This run uses the ASAP7 PDK with modified .lib files. The gates' delay, capacitance and power values were changed, so the results differ from those of the original ASAP7. The other PDK files (.lef, .gds, wire RC) are unchanged.

[src/rtl/stream_pkg.sv]
// rtl/stream_pkg.sv - shared types and helpers for the stream width converters
package stream_pkg;

    typedef enum logic [0:0] {
        EMPTY = 1'b0,
        SEND  = 1'b1
    } state_e;

    function automatic int lane_idx_w(input int ratio);
        return $clog2(ratio);
    endfunction

    function automatic int keep_count(input logic [31:0] keep);
        int count;
        count = 0;
        for (int i = 0; i < 32; i++) begin
            count += int'(keep[i]);
        end
        return count;
    endfunction

endpackage

[src/rtl/stream_lane_mux.sv]
// rtl/stream_lane_mux.sv - selects one narrow lane out of a wide word
module stream_lane_mux
    import stream_pkg::*;
#(
    parameter int WIDTH = 4,
    parameter int RATIO = 2
) (
    input  logic [WIDTH*RATIO-1:0]       wide,
    input  logic [lane_idx_w(RATIO)-1:0] sel,
    output logic [WIDTH-1:0]             lane
);

    assign lane = wide[sel*WIDTH +: WIDTH];

endmodule

[src/rtl/stream_downsize.sv]
// rtl/stream_downsize.sv - wide-to-narrow stream converter, lane 0 first
module stream_downsize
    import stream_pkg::*;
#(
    parameter int WIDTH = 4,
    parameter int RATIO = 2
) (
    input  logic                   clk_i,
    input  logic                   rst_i,
    input  logic                   s_valid_i,
    output logic                   s_ready_o,
    input  logic [WIDTH*RATIO-1:0] s_data_i,
    input  logic [RATIO-1:0]       s_keep_i,
    input  logic                   s_last_i,
    output logic                   m_valid_o,
    input  logic                   m_ready_i,
    output logic [WIDTH-1:0]       m_data_o,
    output logic                   m_last_o
);

    localparam int IW = lane_idx_w(RATIO);

    state_e                 state;
    logic [WIDTH*RATIO-1:0] hold_data;
    logic [IW-1:0]          hold_last_idx;
    logic                   hold_last;
    logic [IW-1:0]          idx;

    int   n_in;
    logic final_lane;
    logic s_accept;
    logic m_accept;
    logic load;

    always_comb begin
        n_in = keep_count(32'(s_keep_i));
    end

    // The held lane count is stored as n-1 so it fits the lane index width.
    assign final_lane = (state == SEND) && (idx == hold_last_idx);
    assign s_ready_o  = !rst_i && ((state == EMPTY) || (final_lane && m_ready_i));
    assign s_accept   = s_valid_i && s_ready_o;
    assign m_valid_o  = (state == SEND);
    assign m_accept   = m_valid_o && m_ready_i;
    assign load       = s_accept && (n_in != 0);
    assign m_last_o   = final_lane && hold_last;

    stream_lane_mux #(
        .WIDTH (WIDTH),
        .RATIO (RATIO)
    ) u_lane_mux (
        .wide (hold_data),
        .sel  (idx),
        .lane (m_data_o)
    );

    always_ff @(posedge clk_i or posedge rst_i) begin
        if (rst_i) begin
            state         <= EMPTY;
            idx           <= '0;
            hold_data     <= '0;
            hold_last_idx <= '0;
            hold_last     <= 1'b0;
        end else begin
            case (state)
                EMPTY: begin
                    if (load) begin
                        state <= SEND;
                    end
                end
                SEND: begin
                    if (m_accept && !final_lane) begin
                        idx <= idx + 1'b1;
                    end else if (m_accept && !load) begin
                        state <= EMPTY;
                    end
                end
                default: state <= EMPTY;
            endcase
            if (load) begin
                hold_data     <= s_data_i;
                hold_last_idx <= IW'(n_in - 1);
                hold_last     <= s_last_i;
                idx           <= '0;
            end
        end
    end

    // Keep must be a run of ones starting at lane 0.
    a_keep_contiguous: assert property (@(posedge clk_i) disable iff (rst_i)
        s_accept |-> ((s_keep_i & (s_keep_i + RATIO'(1))) == '0));

endmodule

[config.mk]
export PLATFORM = asap7
export DESIGN_NAME = stream_downsize
export DESIGN_NICKNAME = d
export VERILOG_FILES = /design/src/rtl/stream_pkg.sv /design/src/rtl/stream_lane_mux.sv /design/src/rtl/stream_downsize.sv
export SDC_FILE = /design/constraint.sdc
export NUM_CORES = 1
export LEC_CHECK = 0
export ABC_AREA = 1
export BUFFER_PORTS_ARGS = -buffer_cell BUFx2_ASAP7_75t_R
export CORE_ASPECT_RATIO = 2
export CORE_MARGIN = 2.5
export CORE_UTILIZATION = 28
export CORNER = WC
export CTS_BUF_LIST = BUFx4_ASAP7_75t_R
export CTS_CLUSTER_DIAMETER = 30
export DETAILED_ROUTE_END_ITERATION = 8
export GPL_ROUTABILITY_DRIVEN = 0
export GPL_TIMING_DRIVEN = 0
export HOLD_SLACK_MARGIN = 10.0
export SYNTH_ARGS = -nofsm -noshare
export SYNTH_HDL_FRONTEND = slang
export SYNTH_SLANG_ARGS = --single-unit
export WC_NLDM_LIB_FILES = /design/modified/asap7sc7p5t_AO_RVT_SS_nldm_211120.lib /design/modified/asap7sc7p5t_INVBUF_RVT_SS_nldm_220122.lib /design/modified/asap7sc7p5t_OA_RVT_SS_nldm_211120.lib /design/modified/asap7sc7p5t_SIMPLE_RVT_SS_nldm_211120.lib /design/modified/asap7sc7p5t_SEQ_RVT_SS_nldm_220123.lib
[constraint.sdc]
# times in ps, capacitances in fF
create_clock -name clk_i -period 270 [get_ports clk_i]
set_clock_uncertainty 10 [all_clocks]
set_input_delay 54 -clock clk_i [delete_from_list [all_inputs] [get_ports clk_i]]
set_output_delay 54 -clock clk_i [all_outputs]
set_load 3 [all_outputs]
[asap7_excerpts/config.mk]
# Some lines of asap7/config.mk
# A value set with ?= is a default, which the design's own settings replace.
export DONT_USE_CELLS          = *x1p*_ASAP7* *xp*_ASAP7*
export DONT_USE_CELLS          += SDF* ICG*
export IO_PLACER_H             ?= M4
export IO_PLACER_V             ?= M5
export PLACE_DENSITY ?= 0.60
export MIN_ROUTING_LAYER       ?= M2
export MIN_CLK_ROUTING_LAYER   ?= M4
export MAX_ROUTING_LAYER       ?= M7
[asap7_excerpts/tech.lef]
# Some lines of asap7/lef/asap7_tech_1x_201209.lef
LAYER M2
  TYPE ROUTING ;
  DIRECTION HORIZONTAL ;
  WIDTH 0.018 ;
  PITCH 0.045 0.036 ;
END M2
LAYER M3
  TYPE ROUTING ;
  DIRECTION VERTICAL ;
  PITCH 0.036 ;
  WIDTH 0.018 ;
END M3
LAYER M4
  TYPE ROUTING ;
  DIRECTION HORIZONTAL ;
  PITCH 0.048 ;
  WIDTH 0.024 ;
END M4
LAYER M5
  TYPE ROUTING ;
  DIRECTION VERTICAL ;
  PITCH 0.048 ;
  WIDTH 0.024 ;
END M5
LAYER M6
  TYPE ROUTING ;
  DIRECTION HORIZONTAL ;
  PITCH 0.064 ;
  WIDTH 0.032 ;
END M6
LAYER M7
  TYPE ROUTING ;
  DIRECTION VERTICAL ;
  PITCH 0.064 ;
  WIDTH 0.032 ;
  TYPE ROUTING ;
  DIRECTION VERTICAL ;
END M7
# Some lines of asap7/lef/asap7sc7p5t_28_R_1x_220121a.lef
SITE asap7sc7p5t
  CLASS CORE ;
  SIZE 0.054 BY 0.270 ;
END asap7sc7p5t
[asap7_excerpts/setRC.tcl]
# Some lines of asap7/setRC.tcl
# kohm/um and fF/um, for estimates until the routed wires are extracted.
set_layer_rc -layer M2 -resistance 4.62311E-02 -capacitance 1.84542E-01
set_layer_rc -layer M3 -resistance 3.63251E-02 -capacitance 1.53955E-01
set_layer_rc -layer M4 -resistance 2.03083E-02 -capacitance 1.89434E-01
set_layer_rc -layer M5 -resistance 1.93005E-02 -capacitance 1.71593E-01
set_layer_rc -layer M6 -resistance 1.18619E-02 -capacitance 1.76146E-01
set_layer_rc -layer M7 -resistance 1.25311E-02 -capacitance 1.47030E-01
set_wire_rc -signal -resistance 3.23151E-02 -capacitance 1.73323E-01
set_wire_rc -clock -resistance 5.13971E-02 -capacitance 1.44549E-01
[asap7_excerpts/modified/cells.lib]
/* Modified .lib (not the original ASAP7 values) */
/* Excerpt of the modified library that the flow read. It holds, for a selection of cell families,
   the type with the most instances after synthesis (run 1). Some cells of the worst setup path
   after synthesis (run 1) are included. Some of that path's arcs have their delay table, with only
   the index points near the path's slews and loads. The other tables are samples, cut to their
   first index points. All files have the units and conditions of the first. Other cells, attributes
   and tables are omitted. */
/* /design/modified/asap7sc7p5t_AO_RVT_SS_nldm_211120.lib (modified) */
library (asap7sc7p5t_AO_RVT_SS_nldm_211120) {
  delay_model : table_lookup;
  capacitive_load_unit (1,ff);
  leakage_power_unit : "1pW";
  time_unit : "1ps";
  voltage_unit : "1V";
  nom_voltage : 0.63;
  lu_table_template (delay_template_7x7_x1) {
    variable_1 : input_net_transition;
    variable_2 : total_output_net_capacitance;
  }
  cell (AO21x1_ASAP7_75t_R) {
    area : 0.08748;
    leakage_power () {
      value : 1308.37;
    }
    pin (Y) {
      direction : output;
      function : "(A1 * A2) + (B)";
      max_capacitance : 46.08;
      timing () {
        related_pin : "A1";
        timing_sense : positive_unate;
        timing_type : combinational;
        cell_rise (delay_template_7x7_x1) {
          index_1 ("5, 10, 20");
          index_2 ("0.72, 1.44, 2.88");
          values ( \
            "22.568, 27.3703, 36.218", \
            "23.7228, 28.528, 37.3744", \
            "25.9565, 30.7303, 39.5797" \
          );
        }
      }
    }
    pin (A1) {
      direction : input;
      capacitance : 0.493926;
    }
    pin (A2) {
      direction : input;
      capacitance : 0.507122;
    }
    pin (B) {
      direction : input;
      capacitance : 0.507975;
    }
  }
}
/* /design/modified/asap7sc7p5t_INVBUF_RVT_SS_nldm_220122.lib (modified) */
library (asap7sc7p5t_INVBUF_RVT_SS_nldm_211120) {
  lu_table_template (delay_template_7x7_x1) {
    variable_1 : input_net_transition;
    variable_2 : total_output_net_capacitance;
  }
  cell (BUFx2_ASAP7_75t_R) {
    area : 0.0729;
    leakage_power () {
      value : 2640.26;
    }
    pin (Y) {
      direction : output;
      function : "A";
      max_capacitance : 92.16;
    }
    pin (A) {
      direction : input;
      capacitance : 0.56728;
    }
  }
  cell (BUFx6f_ASAP7_75t_R) {
    area : 0.1458;
    pin (Y) {
      direction : output;
      function : "A";
      max_capacitance : 184.32;
      timing () {
        related_pin : "A";
        timing_sense : positive_unate;
        timing_type : combinational;
        cell_fall (delay_template_7x7_x1) {
          index_1 ("20, 40");
          index_2 ("5.76, 11.52");
          values ( \
            "27.3636, 32.1624", \
            "33.2318, 38.0054" \
          );
        }
      }
    }
    pin (A) {
      direction : input;
      capacitance : 1.25355;
    }
  }
  cell (INVx1_ASAP7_75t_R) {
    area : 0.04374;
    leakage_power () {
      value : 537.44;
    }
    pin (Y) {
      direction : output;
      function : "!A";
      max_capacitance : 46.08;
      timing () {
        related_pin : "A";
        timing_sense : negative_unate;
        timing_type : combinational;
        cell_rise (delay_template_7x7_x1) {
          index_1 ("5, 10, 20");
          index_2 ("2.88, 5.76, 11.52, 23.04");
          values ( \
            "21.252, 37.6598, 70.414, 135.913", \
            "22.8651, 39.2495, 71.9904, 137.479", \
            "26.0909, 42.456, 75.1923, 140.723" \
          );
        }
      }
    }
    pin (A) {
      direction : input;
      capacitance : 0.677156;
    }
  }
}
/* /design/modified/asap7sc7p5t_OA_RVT_SS_nldm_211120.lib (modified) */
library (asap7sc7p5t_OA_RVT_SS_nldm_211120) {
  lu_table_template (delay_template_7x7_x1) {
    variable_1 : input_net_transition;
    variable_2 : total_output_net_capacitance;
  }
  power_lut_template (power_template_7x7_x1) {
    variable_1 : input_transition_time;
    variable_2 : total_output_net_capacitance;
  }
  cell (OAI21x1_ASAP7_75t_R) {
    area : 0.11664;
    leakage_power () {
      value : 1546.46;
    }
    pin (Y) {
      direction : output;
      function : "(!A1 * !A2) + (!B)";
      max_capacitance : 46.08;
      timing () {
        related_pin : "A1";
        timing_sense : negative_unate;
        timing_type : combinational;
        cell_rise (delay_template_7x7_x1) {
          index_1 ("5, 10, 20");
          index_2 ("0.72, 1.44, 2.88");
          values ( \
            "14.8099, 19.3925, 28.4172", \
            "16.1924, 20.7534, 29.8429", \
            "19.1574, 23.7298, 32.836" \
          );
        }
      }
      internal_power () {
        related_pin : "B";
        when : "(!A1 * A2)";
        rise_power (power_template_7x7_x1) {
          index_1 ("5, 10");
          index_2 ("0.72, 1.44, 2.88");
          values ( \
            "0.304566, 0.308377, 0.311721", \
            "0.299153, 0.302955, 0.308346" \
          );
        }
      }
    }
    pin (A1) {
      direction : input;
      capacitance : 1.02824;
    }
    pin (A2) {
      direction : input;
      capacitance : 0.874367;
    }
    pin (B) {
      direction : input;
      capacitance : 1.16756;
    }
  }
}
/* /design/modified/asap7sc7p5t_SIMPLE_RVT_SS_nldm_211120.lib (modified) */
library (asap7sc7p5t_SIMPLE_RVT_SS_nldm_211120) {
  lu_table_template (delay_template_7x7_x1) {
    variable_1 : input_net_transition;
    variable_2 : total_output_net_capacitance;
  }
  power_lut_template (power_template_7x7_x1) {
    variable_1 : input_transition_time;
    variable_2 : total_output_net_capacitance;
  }
  cell (AND3x1_ASAP7_75t_R) {
    area : 0.08748;
    leakage_power () {
      value : 1025.3;
    }
    pin (Y) {
      direction : output;
      function : "(A * B * C)";
      max_capacitance : 46.08;
      timing () {
        related_pin : "A";
        timing_sense : positive_unate;
        timing_type : combinational;
        cell_rise (delay_template_7x7_x1) {
          index_1 ("5, 10, 20");
          index_2 ("0.72, 1.44");
          values ( \
            "22.9777, 27.1577", \
            "23.8451, 28.0004", \
            "25.8332, 30.0008" \
          );
        }
      }
    }
    pin (A) {
      direction : input;
      capacitance : 0.801055;
    }
    pin (B) {
      direction : input;
      capacitance : 0.746254;
    }
    pin (C) {
      direction : input;
      capacitance : 0.745101;
    }
  }
  cell (NAND2x1_ASAP7_75t_R) {
    area : 0.08748;
    leakage_power () {
      value : 764.925;
    }
    pin (Y) {
      direction : output;
      function : "(!A) + (!B)";
      max_capacitance : 46.08;
      timing () {
        related_pin : "A";
        timing_sense : negative_unate;
        timing_type : combinational;
        cell_fall (delay_template_7x7_x1) {
          index_1 ("160, 320");
          index_2 ("1.44, 2.88");
          values ( \
            "26.7454, 35.5621", \
            "32.851, 45.5056" \
          );
        }
      }
      internal_power () {
        related_pin : "B";
        rise_power (power_template_7x7_x1) {
          index_1 ("5, 10, 20");
          index_2 ("0.72, 1.44, 2.88");
          values ( \
            "0.173414, 0.178838, 0.182784", \
            "0.166292, 0.173084, 0.177788", \
            "0.160761, 0.164425, 0.171283" \
          );
        }
      }
    }
    pin (A) {
      direction : input;
      capacitance : 1.30411;
    }
    pin (B) {
      direction : input;
      capacitance : 1.30347;
    }
  }
  cell (NOR2x1_ASAP7_75t_R) {
    area : 0.08748;
    leakage_power () {
      value : 1568.93;
    }
    pin (Y) {
      direction : output;
      function : "(!A * !B)";
      max_capacitance : 46.08;
      timing () {
        related_pin : "A";
        timing_sense : negative_unate;
        timing_type : combinational;
        cell_rise (delay_template_7x7_x1) {
          index_1 ("5, 10");
          index_2 ("0.72, 1.44");
          values ( \
            "12.2713, 16.3634", \
            "13.7076, 17.83" \
          );
        }
      }
    }
    pin (A) {
      direction : input;
      capacitance : 1.40091;
    }
    pin (B) {
      direction : input;
      capacitance : 1.42392;
    }
  }
  cell (OR4x1_ASAP7_75t_R) {
    area : 0.10206;
    leakage_power () {
      value : 733.394;
    }
    pin (Y) {
      direction : output;
      function : "(A) + (B) + (C) + (D)";
      max_capacitance : 46.08;
      timing () {
        related_pin : "A";
        timing_sense : positive_unate;
        timing_type : combinational;
        cell_rise (delay_template_7x7_x1) {
          index_1 ("5, 10, 20");
          index_2 ("0.72, 1.44");
          values ( \
            "12.7599, 15.99", \
            "14.0003, 17.231", \
            "16.3407, 19.578" \
          );
        }
      }
    }
    pin (A) {
      direction : input;
      capacitance : 0.598307;
    }
    pin (B) {
      direction : input;
      capacitance : 0.55067;
    }
    pin (C) {
      direction : input;
      capacitance : 0.546321;
    }
    pin (D) {
      direction : input;
      capacitance : 0.566942;
    }
  }
  cell (TIEHIx1_ASAP7_75t_R) {
    area : 0.04374;
    leakage_power () {
      value : 1.65892;
    }
    pin (H) {
      direction : output;
      function : "1";
    }
  }
  cell (XNOR2x1_ASAP7_75t_R) {
    area : 0.17496;
    leakage_power () {
      value : 3190.68;
    }
    pin (Y) {
      direction : output;
      function : "(A * B) + (!A * !B)";
      max_capacitance : 46.08;
      timing () {
        related_pin : "A";
        timing_sense : positive_unate;
        timing_type : combinational;
        when : "B";
        cell_rise (delay_template_7x7_x1) {
          index_1 ("5, 10, 20");
          index_2 ("0.72, 1.44, 2.88");
          values ( \
            "18.6451, 20.8917, 24.574", \
            "19.5929, 21.7873, 25.6045", \
            "21.8608, 23.9744, 27.702" \
          );
        }
      }
    }
    pin (A) {
      direction : input;
      capacitance : 1.72744;
    }
    pin (B) {
      direction : input;
      capacitance : 1.73838;
    }
  }
}
/* /design/modified/asap7sc7p5t_SEQ_RVT_SS_nldm_220123.lib (modified) */
library (asap7sc7p5t_SEQ_RVT_SS_nldm_220123) {
  lu_table_template (delay_template_7x7) {
    variable_1 : input_net_transition;
    variable_2 : total_output_net_capacitance;
  }
  power_lut_template (passive_power_template_7x1) {
    variable_1 : input_transition_time;
  }
  cell (DFFASRHQNx1_ASAP7_75t_R) {
    area : 0.37908;
    leakage_power () {
      value : 3163.47;
    }
    pin (QN) {
      direction : output;
      function : "IQN";
      max_capacitance : 46.08;
      timing () {
        related_pin : "CLK";
        timing_sense : non_unate;
        timing_type : rising_edge;
        cell_rise (delay_template_7x7) {
          index_1 ("5, 10, 20");
          index_2 ("0.72, 1.44, 2.88");
          values ( \
            "46.7549, 51.796, 60.1551", \
            "47.8969, 52.9471, 61.3039", \
            "50.2023, 55.2573, 63.6151" \
          );
        }
      }
    }
    pin (CLK) {
      direction : input;
      capacitance : 0.585876;
      internal_power () {
        when : "(!D * !RESETN * !SETN * !QN)";
        rise_power (passive_power_template_7x1) {
          index_1 ("5, 10, 20");
          values ( \
            "0.208023, 0.206482, 0.204042" \
          );
        }
      }
    }
    pin (D) {
      direction : input;
      capacitance : 0.712545;
    }
    pin (RESETN) {
      direction : input;
      capacitance : 0.950434;
    }
    pin (SETN) {
      direction : input;
      capacitance : 1.38565;
    }
    ff (IQN,IQNN) {
      clear : "!SETN";
      clocked_on : "CLK";
      next_state : "!D";
      preset : "!RESETN";
    }
  }
}
The following results are with the modified .lib, not the original.
-- Word-level counts from Yosys, hierarchy flattened
Cells that the tools add are included.
- word-level logic and storage cells: 35
- register bits: 12
- output and inout port bits: 7
- bits of input ports: 15
- eq/ne operators: 1
- add/subtract/negate cells: 3
- muxes and demuxes: 7
- reduce and logical (&&, ||, !) cells: 17
- bitwise operators: 1
- shifts and indexed selects: 1
- operators with widths (cell ; count):
    $reduce_bool A32 Y1 ; 1
    $logic_and A1 B1 Y1 ; 9
    $shiftx A8 B4 Y4 ; 1
    $mux W1 ; 6
    $reduce_bool A2 Y1 ; 2
    $logic_not A1 Y1 ; 3
    $add A1 B1 Y2 ; 1
    $pmux W1 S2 ; 1
    $reduce_and A2 Y1 ; 1
    $add A1 B1 Y1 const B ; 1
    $eq A1 B1 Y1 ; 1
    $logic_or A1 B1 Y1 ; 1
    $not A1 Y1 ; 1
    $sub A1 B1 Y1 const B ; 1

-- Depth between registers and ports, before layout
Gate-level depths: netlist (run 1).
- depth in word-level cells: 12
- gate-level depth with buffers: 6
- depth with buffers taken out: 5

-- By module
Synthesis (run 1) repeated with hierarchy kept, for this count alone.
- cells, all modules: 99
- area total of the unflattened synthesis: 12.539 µm²
- by module, submodules not included (module ; area each (µm²) ; seq. area each (µm²) ; cells each ; instances):
    stream_downsize ; 10.570 ; 4.549 ; 85 ; 1
    stream_lane_mux ; 1.968 ; 0.000 ; 14 ; 1

-- Worst setup path after synthesis (run 1)
Ideal clock, no wire load.
- kind: input to output
- start: input port rst_i
- end: output port s_ready_o
- cell stages on the path: 4
- path slack: -19.1 ps
- buffers on the path: 1
- required time: 206.0 ps
- data arrival time: 225.1 ps
- cell sequence: INVx1 -> NAND2x1 -> BUFx6f -> INVx1
- word-level cells in the longest chain between the ends: 2
- ends and longest elaborated chain (item ; line ; text):
    from (decl) ; stream_downsize.sv:9 ; input logic rst_i,
    $logic_not A1 Y1 (no line) ; n/a ;
    $logic_and A1 B1 Y1 ; stream_downsize.sv:41 ; assign s_ready_o = !rst_i && ((state == EMPTY) || (final_lane && m_ready_i));
    to (decl) ; stream_downsize.sv:11 ; output logic s_ready_o,
No other way between the ends.

-- Final worst setup path (run 1)
- start: register idx
- end: output port s_ready_o
- word-level cells in the longest chain between the ends: 5
- ends and longest elaborated chain (item ; line ; text):
    from (decl) ; stream_downsize.sv:27 ; logic [IW-1:0] idx;
    from (signal assigned) ; stream_downsize.sv:73 ; idx <= idx + 1'b1;
    $eq A1 B1 Y1 ; stream_downsize.sv:40 ; assign final_lane = (state == SEND) && (idx == hold_last_idx);
    $logic_and A1 B1 Y1 ; stream_downsize.sv:40 ;
    $logic_and A1 B1 Y1 ; stream_downsize.sv:41 ;
    $logic_or A1 B1 Y1 ; stream_downsize.sv:41 ;
    $logic_and A1 B1 Y1 ; stream_downsize.sv:41 ;
No other way between the ends.

-- The excerpt's cells in the synthesized netlist (run 1)
- cells by type (library cell ; count ; area (µm²)):
    INVx1 ; 23 ; 1.006
    OAI21x1 ; 13 ; 1.516
    DFFASRHQNx1 ; 12 ; 4.549
    NAND2x1 ; 12 ; 1.050
    OR4x1 ; 9 ; 0.919
    AO21x1 ; 5 ; 0.437
    NOR2x1 ; 4 ; 0.350
    BUFx2 ; 3 ; 0.219
    XNOR2x1 ; 1 ; 0.175
    BUFx6f ; 1 ; 0.146
    AND3x1 ; 1 ; 0.087
    TIEHIx1 ; 1 ; 0.044
    other types (8) ; 8 ; 1.064
    total ; 93 ; 11.562

-- Slew, load and delay along the worst setup path after synthesis (run 1)
Ideal clock, no wire load.
- kind: input to output
- input arrival: 54.0 ps
- arcs (library cell ; timing arc ; edges ; input transition (ps) ; output load (fF) ; cell delay (ps) ; output arrival (ps)):
    INVx1 ; A -> Y ; fall -> rise ; 0.0 ; 12.71 ; 75.6 ; 129.6
    NAND2x1 ; A -> Y ; rise -> fall ; 162.8 ; 2.64 ; 34.2 ; 163.8
    BUFx6f ; A -> Y ; fall -> fall ; 37.7 ; 8.53 ; 34.9 ; 198.7
    INVx1 ; A -> Y ; fall -> rise ; 18.7 ; 3.00 ; 26.3 ; 225.1
- data arrival time: 225.1 ps
- required time: 206.0 ps
- path slack: -19.1 ps

The following results are with the modified .lib, not the original.
==> results of run 1 <==
[worst min-delay path, cell delays in order]
cell and delay, ps:
BUFx2_ASAP7_75t_R 21, OR4x2_ASAP7_75t_R 20, NAND2x2_ASAP7_75t_R 8
[path summary, 6_finish.rpt]
check / from / slack, ps / cells after the start / endpoint
max in group asynchronous: rst_i / 205 / 2 / hold_data[1]
min in group asynchronous: rst_i / 20 / 2 / m_valid_o
max: idx / -43 / 5 / s_ready_o
min reg2reg: hold_data[3] / 56 / 3 / hold_data[3]
min: rst_i / 16 / 3 / hold_data[4]
max reg2reg: idx / -6 / 6 / hold_data[1]
[state kept, by name, summed over array words and instances, names as in the netlist]
register       count
idx                1
hold_data          8
hold_last          1
hold_last_idx      1
m_valid_o          1
[layout by cell type, fill, tap and decap left out, types with 2 or more instances in the layout]
master and count:
BUFx2_ASAP7_75t_R 24, OR4x1_ASAP7_75t_R 9, DFFASRHQNx1_ASAP7_75t_R 12, NOR2x1_ASAP7_75t_R 4, AO21x1_ASAP7_75t_R 5, INVx2_ASAP7_75t_R 3
BUFx4_ASAP7_75t_R 3, INVx1_ASAP7_75t_R 21, BUFx6f_ASAP7_75t_R 2, NAND2x1_ASAP7_75t_R 12, BUFx3_ASAP7_75t_R 5, TIEHIx1_ASAP7_75t_R 12
OAI21x1_ASAP7_75t_R 13
[logic make-up (layout without fill, tap and decap cells)]
kind of cell / Yosys count / in the layout
buffers and inverters: 29 / 59
AO/OA/AOI/OAI: 20 / 20
other: 1 / 12
flip-flops: 12 / 12
XOR/XNOR: 2 / 2
AND/OR/NAND/NOR: 29 / 29
[per-layer routing]
layer	track usage	vias up	wire length, um
M2	0.0352	442	71
M7	0	-	0
M3	0.0536	30	139
M1	-	357	-
M5	0.0198	0	27
M6	0	0	0
M4	0.0120	20	20
[repair_timing]
item                       4_1_cts  5_1_grt
pin swaps                       16        6
setup buffers                    6        1
setup endpoints to repair        8       16
cloned                           0        0
resized for setup                9        2
[stage by stage]
step           total power [mW]  worst slack [ps]  utilization  std cells  hold WS (ps)
2_1_floorplan             0.161              1.69            -        104          53.9
3_3_place_gp              0.185             -30.1        0.399        189          55.4
3_5_place_dp              0.186             -32.4        0.399        189          56.7
4_1_cts                   0.237             -53.3        0.425        199          16.1
5_1_grt                   0.237             -51.9        0.418        198          16.9
6_report                  0.227             -42.9        0.418        198          15.9
[power by group]
group | switching [mW] | total (mW) | internal, mW
clock | 0.0178 | 0.0369 | 0.0190
combinational | 0.0680 | 0.124 | 0.0563
sequential | 0.00986 | 0.0662 | 0.0563
[area by class of cell]
cell class | count | area [um2]
clock inverter | 1 | 0.0583
tie | 12 | 0.525
clock buffer | 3 | 0.306
fill | 245 | 22.6
timing repair buffer | 28 | 2.26
multi-input combinational | 51 | 5.28
tap | 64 | 1.87
inverter | 24 | 1.11
sequential | 12 | 4.55
buffer | 3 | 0.219
==> run summary, run 1 <==
The flow ran to the end, but the final reports show violations. The final reports fail on setup timing. The tools report the final setup slack of the worst path as -42.9 ps. Across the run, the number of max-cap violations was 0. The floorplan step defined a die boundary enclosing 134 um2. The run gives 409 um as the first-pass GRT wire length.

The first TritonRoute pass finished after 2 iterations. The post-CTS clock slew at the launch and capture registers of the worst setup and hold paths works out to 25 ps. Sorting the synthesized cells by area gives the leading types as DFFASRHQNx1_ASAP7_75t_R (39%), OAI21x1_ASAP7_75t_R (13%), NAND2x1_ASAP7_75t_R (9.1%). The run gives 0.0248 as the overall track demand over capacity in global routing. Setup repair after global routing could not meet its margin everywhere.

In the post-synthesis netlist, the cell with the most instances is INVx1_ASAP7_75t_R. Layout cell share with drive strength beyond 1: 0.306. 22 I/O pins were placed. Hold repair after CTS inserted 0 buffers. The synthesized netlist occupies a cell area of 11.6 um2. For the relative slew slack, the log shows 0.666. The setup path with the least slack is of type reg2out.

The post-synthesis xor/xnor area fraction is 0.0303, and the final max-slew violation count is 0. Clock latency on the worst-skew pair, taken at its later pin, is 61 ps. The starting density of the core was 0.299. For the number of H-tree levels, the log shows 1. Largest family of logic cells by synthesized area: simple AND/OR/NAND/NOR gates. The type of element capturing the critical path was a primary output.

Dividing total power by cell area gives a power density of 14100 nW/um2. The cell family contributing the most delay on the critical path is flip-flops. Buffers inserted during clock tree synthesis total 3.

The floorplan step set the die height to 14.1 um. The required time at the worst-slack endpoint was 206 ps; the floorplan core area was 38.7 um2. The area growth from synthesis to layout is 39.8%. The tools report the number of global-route vias before repair as 905. The endpoint arrival time on the critical path was 249 ps. Setup violations remaining at the end of the flow were counted as 13. The transition time at the pin with the least slew margin was 107 ps; the maximum number of pins on one net before global-route repair was 14.

The ratio of final minimum period to clock period is 1.16, and the mean instance size in the synthesized netlist is 0.124 um2. The worst hold path class is in2reg. The critical path's slowest cell is DFFASRHQNx1_ASAP7_75t_R.

The tree is rooted in a BUFx4_ASAP7_75t_R. The total via count in the routed design was 849. TritonCTS built the clock tree. The worst setup path is launched from a flip-flop.

The first routing iteration left 14 violations. The share of Yosys cell area claimed by the top area cell type is 0.393, and the fraction of synthesis flops using an asynchronous set or reset pin is 1.00. In this run, synthesis produced a sequential element count of 12. The floorplan has 32 rows. The total wire length is 258 um, and the total of buffers placed on input and output ports is 21. The logs give 1 for the number of warnings reported in the yosys synthesis log and 12 for the count of clock tree sinks. Along the worst path, the maximum fanout reaches 3. The longest clock path from root to sink contains 2 buffers. The antenna diode count was 0.

DFFASRHQNx1_ASAP7_75t_R takes more of the synthesized area than any other cell. The final layout contains 150 nets. The detail route stage leaves a number of antenna-violating nets equal to 0. The share of synthesized cell area in full adder, half adder and majority cells is 0.

The area fraction in compound gates after synthesis was 0.188; the post-detailed-route DRC marker count was 0. The post-synthesis share of cell area spent on and, or, nand and nor gates was 0.238. By count the netlist is led by INVx1_ASAP7_75t_R (23), OAI21x1_ASAP7_75t_R (13), DFFASRHQNx1_ASAP7_75t_R (12), NAND2x1_ASAP7_75t_R (12), OR4x1_ASAP7_75t_R (9). After detailed routing, the number of vias per cell comes to 4.29.

Dividing the detail-routed wire length by the instance count gives 1.30 um. The half-perimeter wire length of the detailed placement result is 215 um. The number of endpoints with negative hold slack in the final report was 0; the number of distinct standard cells referenced by the synthesized netlist was 20. Summed over all layers, the global routing overflow is 0.

In the synthesized netlist the dominant register cell turns out to be DFFASRHQNx1_ASAP7_75t_R. Summed over all failing endpoints, the final setup total negative slack is -247 ps. The timing-limited maximum frequency was 3.20 GHz; the die span in x was 9.54 um. The finished layout cell area is 16.2 um2.

For the synthesized instance count, the log shows 93. The worst ir drop on vdd came out at 3.42 mV. On the worst path, the slowest cell contributes a delay of 70 ps. The placed instances occupy a cell area of 15.5 um2.

The total buffers and inverters traversed by the critical path is 2, and the final period demand of the worst path is 313 ps. The register area share after synthesis was 0.393. In this run the static leakage power is 134 nW. Walking the worst path, the cells encountered are XOR2x1 -> OAI21x1 -> NAND2x1 -> INVx3 -> BUFx6f.
Note: power is estimated with default switching activity, not from simulation.
==> run 2: changes to the inputs <==
--- a/config.mk
+++ b/config.mk
@@ -19,5 +19,7 @@
 export HOLD_SLACK_MARGIN = 10.0
 export SYNTH_ARGS = -nofsm -noshare
 export SYNTH_HDL_FRONTEND = slang
+export SYNTH_HIERARCHICAL = 1
+export SYNTH_MINIMUM_KEEP_SIZE = 0
 export SYNTH_SLANG_ARGS = --single-unit
 export WC_NLDM_LIB_FILES = /design/modified/asap7sc7p5t_AO_RVT_SS_nldm_211120.lib /design/modified/asap7sc7p5t_INVBUF_RVT_SS_nldm_220122.lib /design/modified/asap7sc7p5t_OA_RVT_SS_nldm_211120.lib /design/modified/asap7sc7p5t_SIMPLE_RVT_SS_nldm_211120.lib /design/modified/asap7sc7p5t_SEQ_RVT_SS_nldm_220123.lib
The following results are with the modified .lib, not the original.
==> run 2 against run 1 <==
- the run still ends with setup timing unresolved
- synthesized area grew 8.5%
- largest cell class unchanged
- critical path depth grew 1
- utilization grew 0.41 points
==> run summary, run 2 <==
The synthesized instance count is 99 (was 93), and the final max-slew violation count is 0 (unchanged). The total via count in the routed design came out at 864 (was 849). Top library cells by usage in the layout, fill and taps aside: BUFx2_ASAP7_75t_R (23), INVx1_ASAP7_75t_R (21), NAND2x1_ASAP7_75t_R (17) (was BUFx2_ASAP7_75t_R (24), INVx1_ASAP7_75t_R (21), OAI21x1_ASAP7_75t_R (13)). The total placed cells including tap cells is 199 (was 189). The tools report the beginning of the worst hold path as rst_i (unchanged). Count of clock tree sinks: 12 (unchanged). The most frequent cell after synthesis was INVx1_ASAP7_75t_R (unchanged). The mean instance size in the synthesized netlist is 0.127 um2 (was 0.124 um2). The power per cell area came out at 15300 nW/um2 (was 14100 nW/um2).

For the M2 usage, the log shows 0.0343 (was 0.0352). Commonest register cell after synthesis: DFFASRHQNx1_ASAP7_75t_R (unchanged). The tools report the combinational group share of total power as 0.649 (was 0.547).

The run gives 130 um (was 139 um) as the M3 layer wire length in the routed design. Violated checks: setup timing (unchanged). The most used routing layer is M3 (unchanged). The share of Yosys cell area claimed by the top area cell type came out at 0.363 (was 0.393). The critical path's slowest cell was DFFASRHQNx1_ASAP7_75t_R (unchanged).

The run gives 0.274 mW (was 0.227 mW) as the power consumption. The tools report the area of the multi-input gates as 6.01 um2 (was 5.28 um2). Number of flip-flops under the largest register name: 8 (unchanged). The top register by number of flip-flops is hold_data (unchanged). The reg-to-reg startpoint was idx (unchanged). Clock network fraction of total power: 0.122 (was 0.162). The required time at the worst-slack endpoint is 206 ps (about the same).

The total wire length is 250 um (was 258 um). The number of vias per cell after detailed routing is 4.09 (was 4.29). The final-stage net count was 160 (was 150).

The count of max-cap constraint violations is 0 (unchanged), and the number of hold buffers added after cts is 0 (unchanged). For the overall track demand over capacity in global routing, the log shows 0.0232 (was 0.0248). The first-pass GRT wire length was 430 um (was 409 um).

The post-CTS clock slew at the launch and capture registers of the worst setup and hold paths came out at 23 ps (was 25 ps). The internal power component was 0.158 mW (was 0.132 mW). The switching power share of the total is 0.422 (was 0.421). The sequential cell area was 4.55 um2 (unchanged); the number of H-tree levels was 1 (unchanged). The timing-limited maximum frequency is 3.13 GHz (was 3.20 GHz), and the post-route antenna net violation count is 0 (unchanged). Ranking of synthesized cells by instance count: INVx1_ASAP7_75t_R (24), NAND2x1_ASAP7_75t_R (17), OAI21x1_ASAP7_75t_R (13), DFFASRHQNx1_ASAP7_75t_R (12), OR4x1_ASAP7_75t_R (10) (was INVx1_ASAP7_75t_R (23), OAI21x1_ASAP7_75t_R (13), DFFASRHQNx1_ASAP7_75t_R (12), NAND2x1_ASAP7_75t_R (12), OR4x1_ASAP7_75t_R (9)). The number of buffers created by CTS is 3 (unchanged), and the transition time at the pin with the least slew margin is 104 ps (was 107 ps). The run gives 22 (unchanged) as the I/O pin count. Buffer type at the clock tree root: BUFx4_ASAP7_75t_R (unchanged). The die height works out to 14.5 um (was 14.1 um). The global-route track usage on M4 is 0.0177 (was 0.0120), and the final period demand of the worst path is 320 ps (was 313 ps).

The final cell count without fillers was 211 (was 198); the die span in x was 9.73 um (was 9.54 um). The run gives 3 (was 2) as the number of optimization iterations in the first detailed-route pass. Post-detailed-route DRC marker count: 0 (unchanged). The M4 wirelength from detailed routing came out at 32 um (was 20 um). The ratio of final minimum period to clock period works out to 1.19 (was 1.16). The total of buffers placed on input and output ports was 21 (unchanged); the number of violations reported at the end of detailed-routing iteration 0 was 27 (was 14).

Most common cell after layout, fill and taps aside: BUFx2_ASAP7_75t_R (unchanged). The largest stage delay on the critical path was 60 ps (was 70 ps). Cell family contributing the most delay on the critical path: buffers and inverters (was flip-flops). The portion of total power attributed to sequential cells is 0.229 (was 0.291), and the final setup slack of the worst path is -50.0 ps (was -42.9 ps). The maximum fanout along the worst path is 3 (unchanged).

The timing startpoint of the critical path was idx (unchanged). The layout cell share with drive strength beyond 1 was 0.371 (was 0.306); the number of endpoints with negative hold slack in the final report was 0 (unchanged). Classification of the worst setup path: reg2out (unchanged). Type of element capturing the critical path: a primary output (unchanged).

The total die area is 141 um2 (was 134 um2). The run finished, with violations left. The routed length per instance works out to 1.18 um (was 1.30 um). CP cell instances: BUFx3 -> XOR2x1 -> OAI21x1 -> NAND2x1 -> INVx2 -> BUFx6f (was XOR2x1 -> OAI21x1 -> NAND2x1 -> INVx3 -> BUFx6f).

The logs give 59 ps (was 61 ps) for the insertion delay of the later-clocked pin in the worst-skew pair and 69 um (was 71 um) for the routed length on M2. For the total congestion overflow after global routing, the log shows 0 (unchanged). The tools report the worst ir drop on vdd as 4.09 mV (was 3.42 mV). For the endpoint arrival time on the critical path, the log shows 256 ps (was 249 ps). Setup repair after global routing could not meet its margin everywhere. The area growth from synthesis to layout is 43.4% (was 39.8%), and the total buffers and inverters traversed by the critical path is 3 (was 2). The number of global-route vias before repair was 955 (was 905); the total of fill cells in the finished design was 244 (was 245). For the placement row count, the log shows 34 (was 32). The tools report the number of distinct standard cells referenced by the synthesized netlist as 19 (was 20). The worst hold path class is in2reg (unchanged). Maximum number of pins on one net before global-route repair: 14 (unchanged).

The fraction of synthesis flops using an asynchronous set or reset pin was 1.00 (unchanged). The tools report the kind of start point of the critical path as a flip-flop (unchanged). The tools report the number of warnings reported in the yosys synthesis log as 33 (was 1). The tools report the half-perimeter wire length of the detailed placement result as 218 um (was 215 um). For the starting density of the core, the log shows 0.294 (was 0.299). The buffer levels on the longest clock path is 2 (unchanged), and the number of synthesized register bits is 12 (unchanged).

The logs give 171 nW (was 134 nW) for the leakage component of the power and 15.8 ps (was 15.9 ps) for the worst hold margin. Cell types with the largest area share after synthesis: DFFASRHQNx1_ASAP7_75t_R (36%), OAI21x1_ASAP7_75t_R (12%), NAND2x1_ASAP7_75t_R (12%) (was DFFASRHQNx1_ASAP7_75t_R (39%), OAI21x1_ASAP7_75t_R (13%), NAND2x1_ASAP7_75t_R (9.1%)). The logs give 0.675 (was 0.666) for the relative slew slack and 42.6 um2 (was 38.7 um2) for the floorplan core area.

TritonCTS built the clock tree. The switching component of the power was 0.116 mW (was 0.0956 mW). The biggest area consumer among synthesized cells was DFFASRHQNx1_ASAP7_75t_R (unchanged). The synthesized area was 12.5 um2 (was 11.6 um2); the register area share after synthesis was 0.363 (was 0.393). The antenna diode count was 0 (unchanged). The final setup violation count was 16 (was 13). The tools report the M3 global-route usage as 0.0485 (was 0.0536).
## run 2: cell types whose count changed after synthesis
cell,delta
NAND2x1_ASAP7_75t_R,+5
INVx1_ASAP7_75t_R,+1
AO21x1_ASAP7_75t_R,-4
INVx2_ASAP7_75t_R,-1
XNOR2x2_ASAP7_75t_R,+1
XNOR2x1_ASAP7_75t_R,-1
NAND2x2_ASAP7_75t_R,+7
INVx3_ASAP7_75t_R,+1
OR4x2_ASAP7_75t_R,-1
NOR2x1_ASAP7_75t_R,-4
INVx11_ASAP7_75t_R,+1
OR4x1_ASAP7_75t_R,+1
## run 2: routing by layer
layer,vias up,share of wire
M1,378,-
M2,437,0.28
M3,36,0.52
M4,13,0.13
M5,0,0.064
M6,0,0
M7,-,0
## run 2: power by group through the flow
stage | logic [mW] | clock network (mW) | registers [mW]
6_report | 0.178 | 0.0336 | 0.0627
3_5_place_dp | 0.145 | 0 | 0.0664
2_1_floorplan | 0.120 | 0 | 0.0655
3_3_place_gp | 0.144 | 0 | 0.0660
5_1_grt | 0.187 | 0.0358 | 0.0635
4_1_cts | 0.177 | 0.0342 | 0.0634
## run 2: worst reg2reg max path: stages, from the launching register on
cell,delay [ps]
DFFASRHQNx1_ASAP7_75t_R,60
BUFx3_ASAP7_75t_R,31
BUFx6f_ASAP7_75t_R,22
XNOR2x2_ASAP7_75t_R,30
BUFx3_ASAP7_75t_R,21
AOI21x1_ASAP7_75t_R,37
OR4x1_ASAP7_75t_R,49
NAND2x1_ASAP7_75t_R,15
## run 2: through the flow
step                      setup WS [ps]  TNS (ps)  instance area, um2  utilization
after floorplan                    5.84         0                13.0            -
after global placement            -28.9     -28.9                16.6        0.389
after detailed placement          -30.6     -30.6                16.6        0.389
after CTS                         -57.0      -648                17.9        0.419
after global routing              -59.5      -629                18.0        0.422
final                             -50.0      -493                18.0        0.422
## run 2: area by class of cell
type | count | share of cell area
multi-input cells | 55 | 0.334
flip-flops and latches | 12 | 0.253
repair buffers | 31 | 0.154
well taps | 68 | 0.110
inverters | 26 | 0.0754
tie cells | 12 | 0.0292
plain buffers | 4 | 0.0268
clock buffers | 3 | 0.0170
## run 2: cell families after synthesis
kind of cell,synth area share
simple gates,0.307
compound gates,0.145
flops,0.363
buf+inv,0.155
other cells,0.00349
xor+xnor,0.0267
## run 2: worst paths after layout
| check | slack, ps | cells past startpoint | to |
|---|---|---|---|
| setup / recovery | -50 | 6 | s_ready_o |
| hold / removal | 16 | 3 | hold_data[4] |
| setup reg to reg | -23 | 7 | hold_data[3] |
| hold reg to reg | 61 | 3 | hold_data[5] |
| max in group asynchronous | 205 | 2 | m_valid_o |
| min in group asynchronous | 21 | 2 | hold_data[4] |
## run 2: timing repair
item / in CTS / in global routing
setup buffers: 8 / 2
endpoints found under the hold margin: 0 / 0
pin swaps: 20 / 3
endpoints found under the setup margin: 6 / 16
resized for setup: 13 / 3
==> run 3: changes to the inputs <==
--- a/config.mk
+++ b/config.mk
@@ -8,7 +8,7 @@
 export ABC_AREA = 1
 export BUFFER_PORTS_ARGS = -buffer_cell BUFx2_ASAP7_75t_R
 export CORE_ASPECT_RATIO = 2
-export CORE_MARGIN = 2.5
+export CORE_MARGIN = 1.2
 export CORE_UTILIZATION = 28
 export CORNER = WC
 export CTS_BUF_LIST = BUFx4_ASAP7_75t_R
==> constraint.sdc (replaced) <==
# times in ps, capacitances in fF
create_clock -name clk_i -period 270 [get_ports clk_i]
set_clock_uncertainty 10 [all_clocks]
set_input_delay 27 -clock clk_i [delete_from_list [all_inputs] [get_ports clk_i]]
set_output_delay 27 -clock clk_i [all_outputs]
set_load 3 [all_outputs]
The following results are with the modified .lib, not the original.
==> run 3 against run 2 <==
- the run still ends with setup timing unresolved
- global-route usage rose by 1.5 points
- via count rose by 11%
- utilization rose by 3.2 points
- die area fell by 40%
- flip-flop and latch count did not move
- combinational power rose by 5%
- clock-buffer cell count did not move
- critical path depth fell by 1
- fmax rose by 5.4%
- largest cell class unchanged
- highest routed layer unchanged
==> run summary, run 3 (synthesis results as in run 2) <==
The run finished, with violations left. Violated checks: setup timing (unchanged). The area growth from synthesis to layout is 54.3% (was 43.4%), and the transition time at the pin with the least slew margin is 201 ps (was 104 ps). The tools report the maximum number of pins on one net before global-route repair as 14 (unchanged).

The run gives -17 ps (was -23 ps) as the internal reg-to-reg setup slack. The kind of start point of the critical path is a flip-flop (unchanged). The relative slew slack came out at 0.373 (was 0.675). The worst hold path class is in2reg (unchanged).

The I/O pin count was 22 (unchanged); the overall track demand over capacity in global routing was 0.0377 (was 0.0232). The endpoint of the most critical register-to-register path is hold_data[5] (was hold_data[3]). The number of cell instances on the worst register-to-register path was 7 (unchanged).

The starting density of the core was 0.294 (unchanged); the number of vias per cell after detailed routing was 4.19 (was 4.09). The buffer levels on the longest clock path came out at 2 (unchanged). The reg-to-reg startpoint is idx (unchanged).

The count of clock tree sinks was 12 (unchanged); the leakage component of the power was 195 nW (was 171 nW). The floorplan core area is 42.6 um2 (unchanged). The number of optimization iterations in the first detailed-route pass was 2 (was 3).

The die height was 11.9 um (was 14.5 um). The run gives 190 um (was 218 um) as the half-perimeter wire length of the detailed placement result. Total wire length: 242 um (was 250 um). Setup repair after global routing could not meet its margin everywhere. The logs give 34 (unchanged) for the placement row count and 60 ps (was 59 ps) for the insertion delay of the later-clocked pin in the worst-skew pair.

The total via count in the routed design is 956 (was 864), and the area of the multi-input gates is 6.12 um2 (was 6.01 um2). The post-CTS clock slew at the launch and capture registers of the worst setup and hold paths came out at 25 ps (was 23 ps). The maximum fanout along the worst path is 3 (unchanged). The tools report the buffer type at the clock tree root as BUFx4_ASAP7_75t_R (unchanged).

Timing startpoint of the critical path: idx (unchanged). Classification of the worst setup path: reg2out (unchanged). The number of violations reported at the end of detailed-routing iteration 0 was 5 (was 27). Most common cell after layout, fill and taps aside: BUFx2_ASAP7_75t_R (unchanged).

The run gives -256 ps (was -493 ps) as the total negative setup slack. The number of buffers created by CTS was 3 (unchanged). The tools report the worst setup path endpoint as m_last_o (was s_ready_o). The number of global-route vias before repair came out at 1044 (was 955).

The post-route antenna net violation count is 0 (unchanged). The final cell count without fillers was 228 (was 211); the final max-slew violation count was 0 (unchanged). The ratio of final minimum period to clock period came out at 1.12 (was 1.19). The top register by number of flip-flops was hold_data (unchanged). For the required time at the worst-slack endpoint, the log shows 233 ps (was 206 ps).

The run gives 267 ps (was 256 ps) as the endpoint arrival time on the critical path. Top library cells by usage in the layout, fill and taps aside: BUFx2_ASAP7_75t_R (38), INVx1_ASAP7_75t_R (22), NAND2x1_ASAP7_75t_R (17) (was BUFx2_ASAP7_75t_R (23), INVx1_ASAP7_75t_R (21), NAND2x1_ASAP7_75t_R (17)). The first-pass GRT wire length was 411 um (was 430 um); the timing-limited maximum frequency was 3.29 GHz (was 3.13 GHz). The layout cell share with drive strength beyond 1 was 0.425 (was 0.371). The final setup violation count is 12 (was 16), and the total of fill cells in the finished design is 227 (was 244).

The final setup slack of the worst path is -33.6 ps (was -50.0 ps), and the total placed cells including tap cells is 199 (unchanged). Number of H-tree levels: 1 (unchanged). The final period demand of the worst path was 304 ps (was 320 ps). The tools report the worst ir drop on vdd as 3.69 mV (was 4.09 mV). The total die area is 84.6 um2 (was 141 um2). Number of endpoints with negative hold slack in the final report: 0 (unchanged).

The count of max-cap constraint violations is 0 (unchanged), and the sequential cell area is 4.55 um2 (unchanged). The total of buffers placed on input and output ports works out to 21 (unchanged). Type of element capturing the critical path: a primary output (unchanged). The total congestion overflow after global routing is 0 (unchanged). The final-stage net count came out at 176 (was 160).

The power per cell area works out to 14800 nW/um2 (was 15300 nW/um2). The run gives 0 (unchanged) as the post-detailed-route DRC marker count. The die span in x was 7.13 um (was 9.73 um). The antenna diode count is 0 (unchanged). The number of flip-flops under the largest register name was 8 (unchanged); the routed length per instance was 1.06 um (was 1.18 um).

TritonCTS built the clock tree.
run 3: worst max-delay path, stage by stage (launching register included):
cell and delay (ps):
DFFASRHQNx1_ASAP7_75t_R 67, BUFx3_ASAP7_75t_R 34, BUFx6f_ASAP7_75t_R 22, XNOR2x2_ASAP7_75t_R 32
AND3x1_ASAP7_75t_R 25, BUFx3_ASAP7_75t_R 25
run 3: how the worst min path moves through the flow:
stage,cells past startpoint,to,slack [ps],startpoint
floorplan,2,hold_data[4],29,rst_i
global placement,3,hold_data[4],52,rst_i
detailed placement,3,hold_data[4],52,rst_i
CTS,4,hold_data[4],12,s_keep_i[0]
global route,4,hold_data[4],14,s_keep_i[0]
finish,4,hold_data[4],11,s_keep_i[0]
run 3: layout make-up:
| class | count | area share |
|---|---|---|
| plain buffers | 5 | 0.0324 |
| multi-input cells | 56 | 0.317 |
| flip-flops and latches | 12 | 0.235 |
| well taps | 68 | 0.102 |
| clock buffers | 3 | 0.0158 |
| repair buffers | 45 | 0.197 |
| tie cells | 12 | 0.0271 |
| clock inverters | 1 | 0.00301 |
| inverters | 26 | 0.0708 |
run 3: metrics by stage:
| step | instance area [um2] | setup slack [ps] | hold WS [ps] | utilization | power [mW] |
|---|---|---|---|---|---|
| after floorplan | 13.0 | 21.6 | 28.9 | - | 0.186 |
| after global placement | 16.5 | -29.6 | 52.0 | 0.388 | 0.208 |
| after detailed placement | 16.5 | -28.5 | 52.4 | 0.388 | 0.210 |
| after CTS | 18.9 | -32.7 | 11.7 | 0.443 | 0.277 |
| after global routing | 19.3 | -42.0 | 13.6 | 0.454 | 0.297 |
| final | 19.3 | -33.6 | 11.4 | 0.454 | 0.286 |
run 3: metal layers:
layer / vias up / track usage / routed length (um)
M1: 413 / - / -
M4: 18 / 0.0155 / 18
M3: 41 / 0.0887 / 142
M7: - / 0 / 0
M5: 0 / 0.0168 / 12
M2: 484 / 0.0603 / 68
M6: 0 / 0 / 0
run 3: repair_timing:
action	CTS	global route
endpoints found under the hold margin	10	0
gates resized for setup	14	4
pin swaps	20	15
setup buffers	6	4
gates cloned	0	1
setup endpoints to repair	5	16
hold buffers	14	0
run 3: where the power goes:
group / internal [mW] / switching [mW]
clock: 0.0190 / 0.0170
combinational: 0.0888 / 0.0976
sequential: 0.0563 / 0.00718
total: 0.164 / 0.122
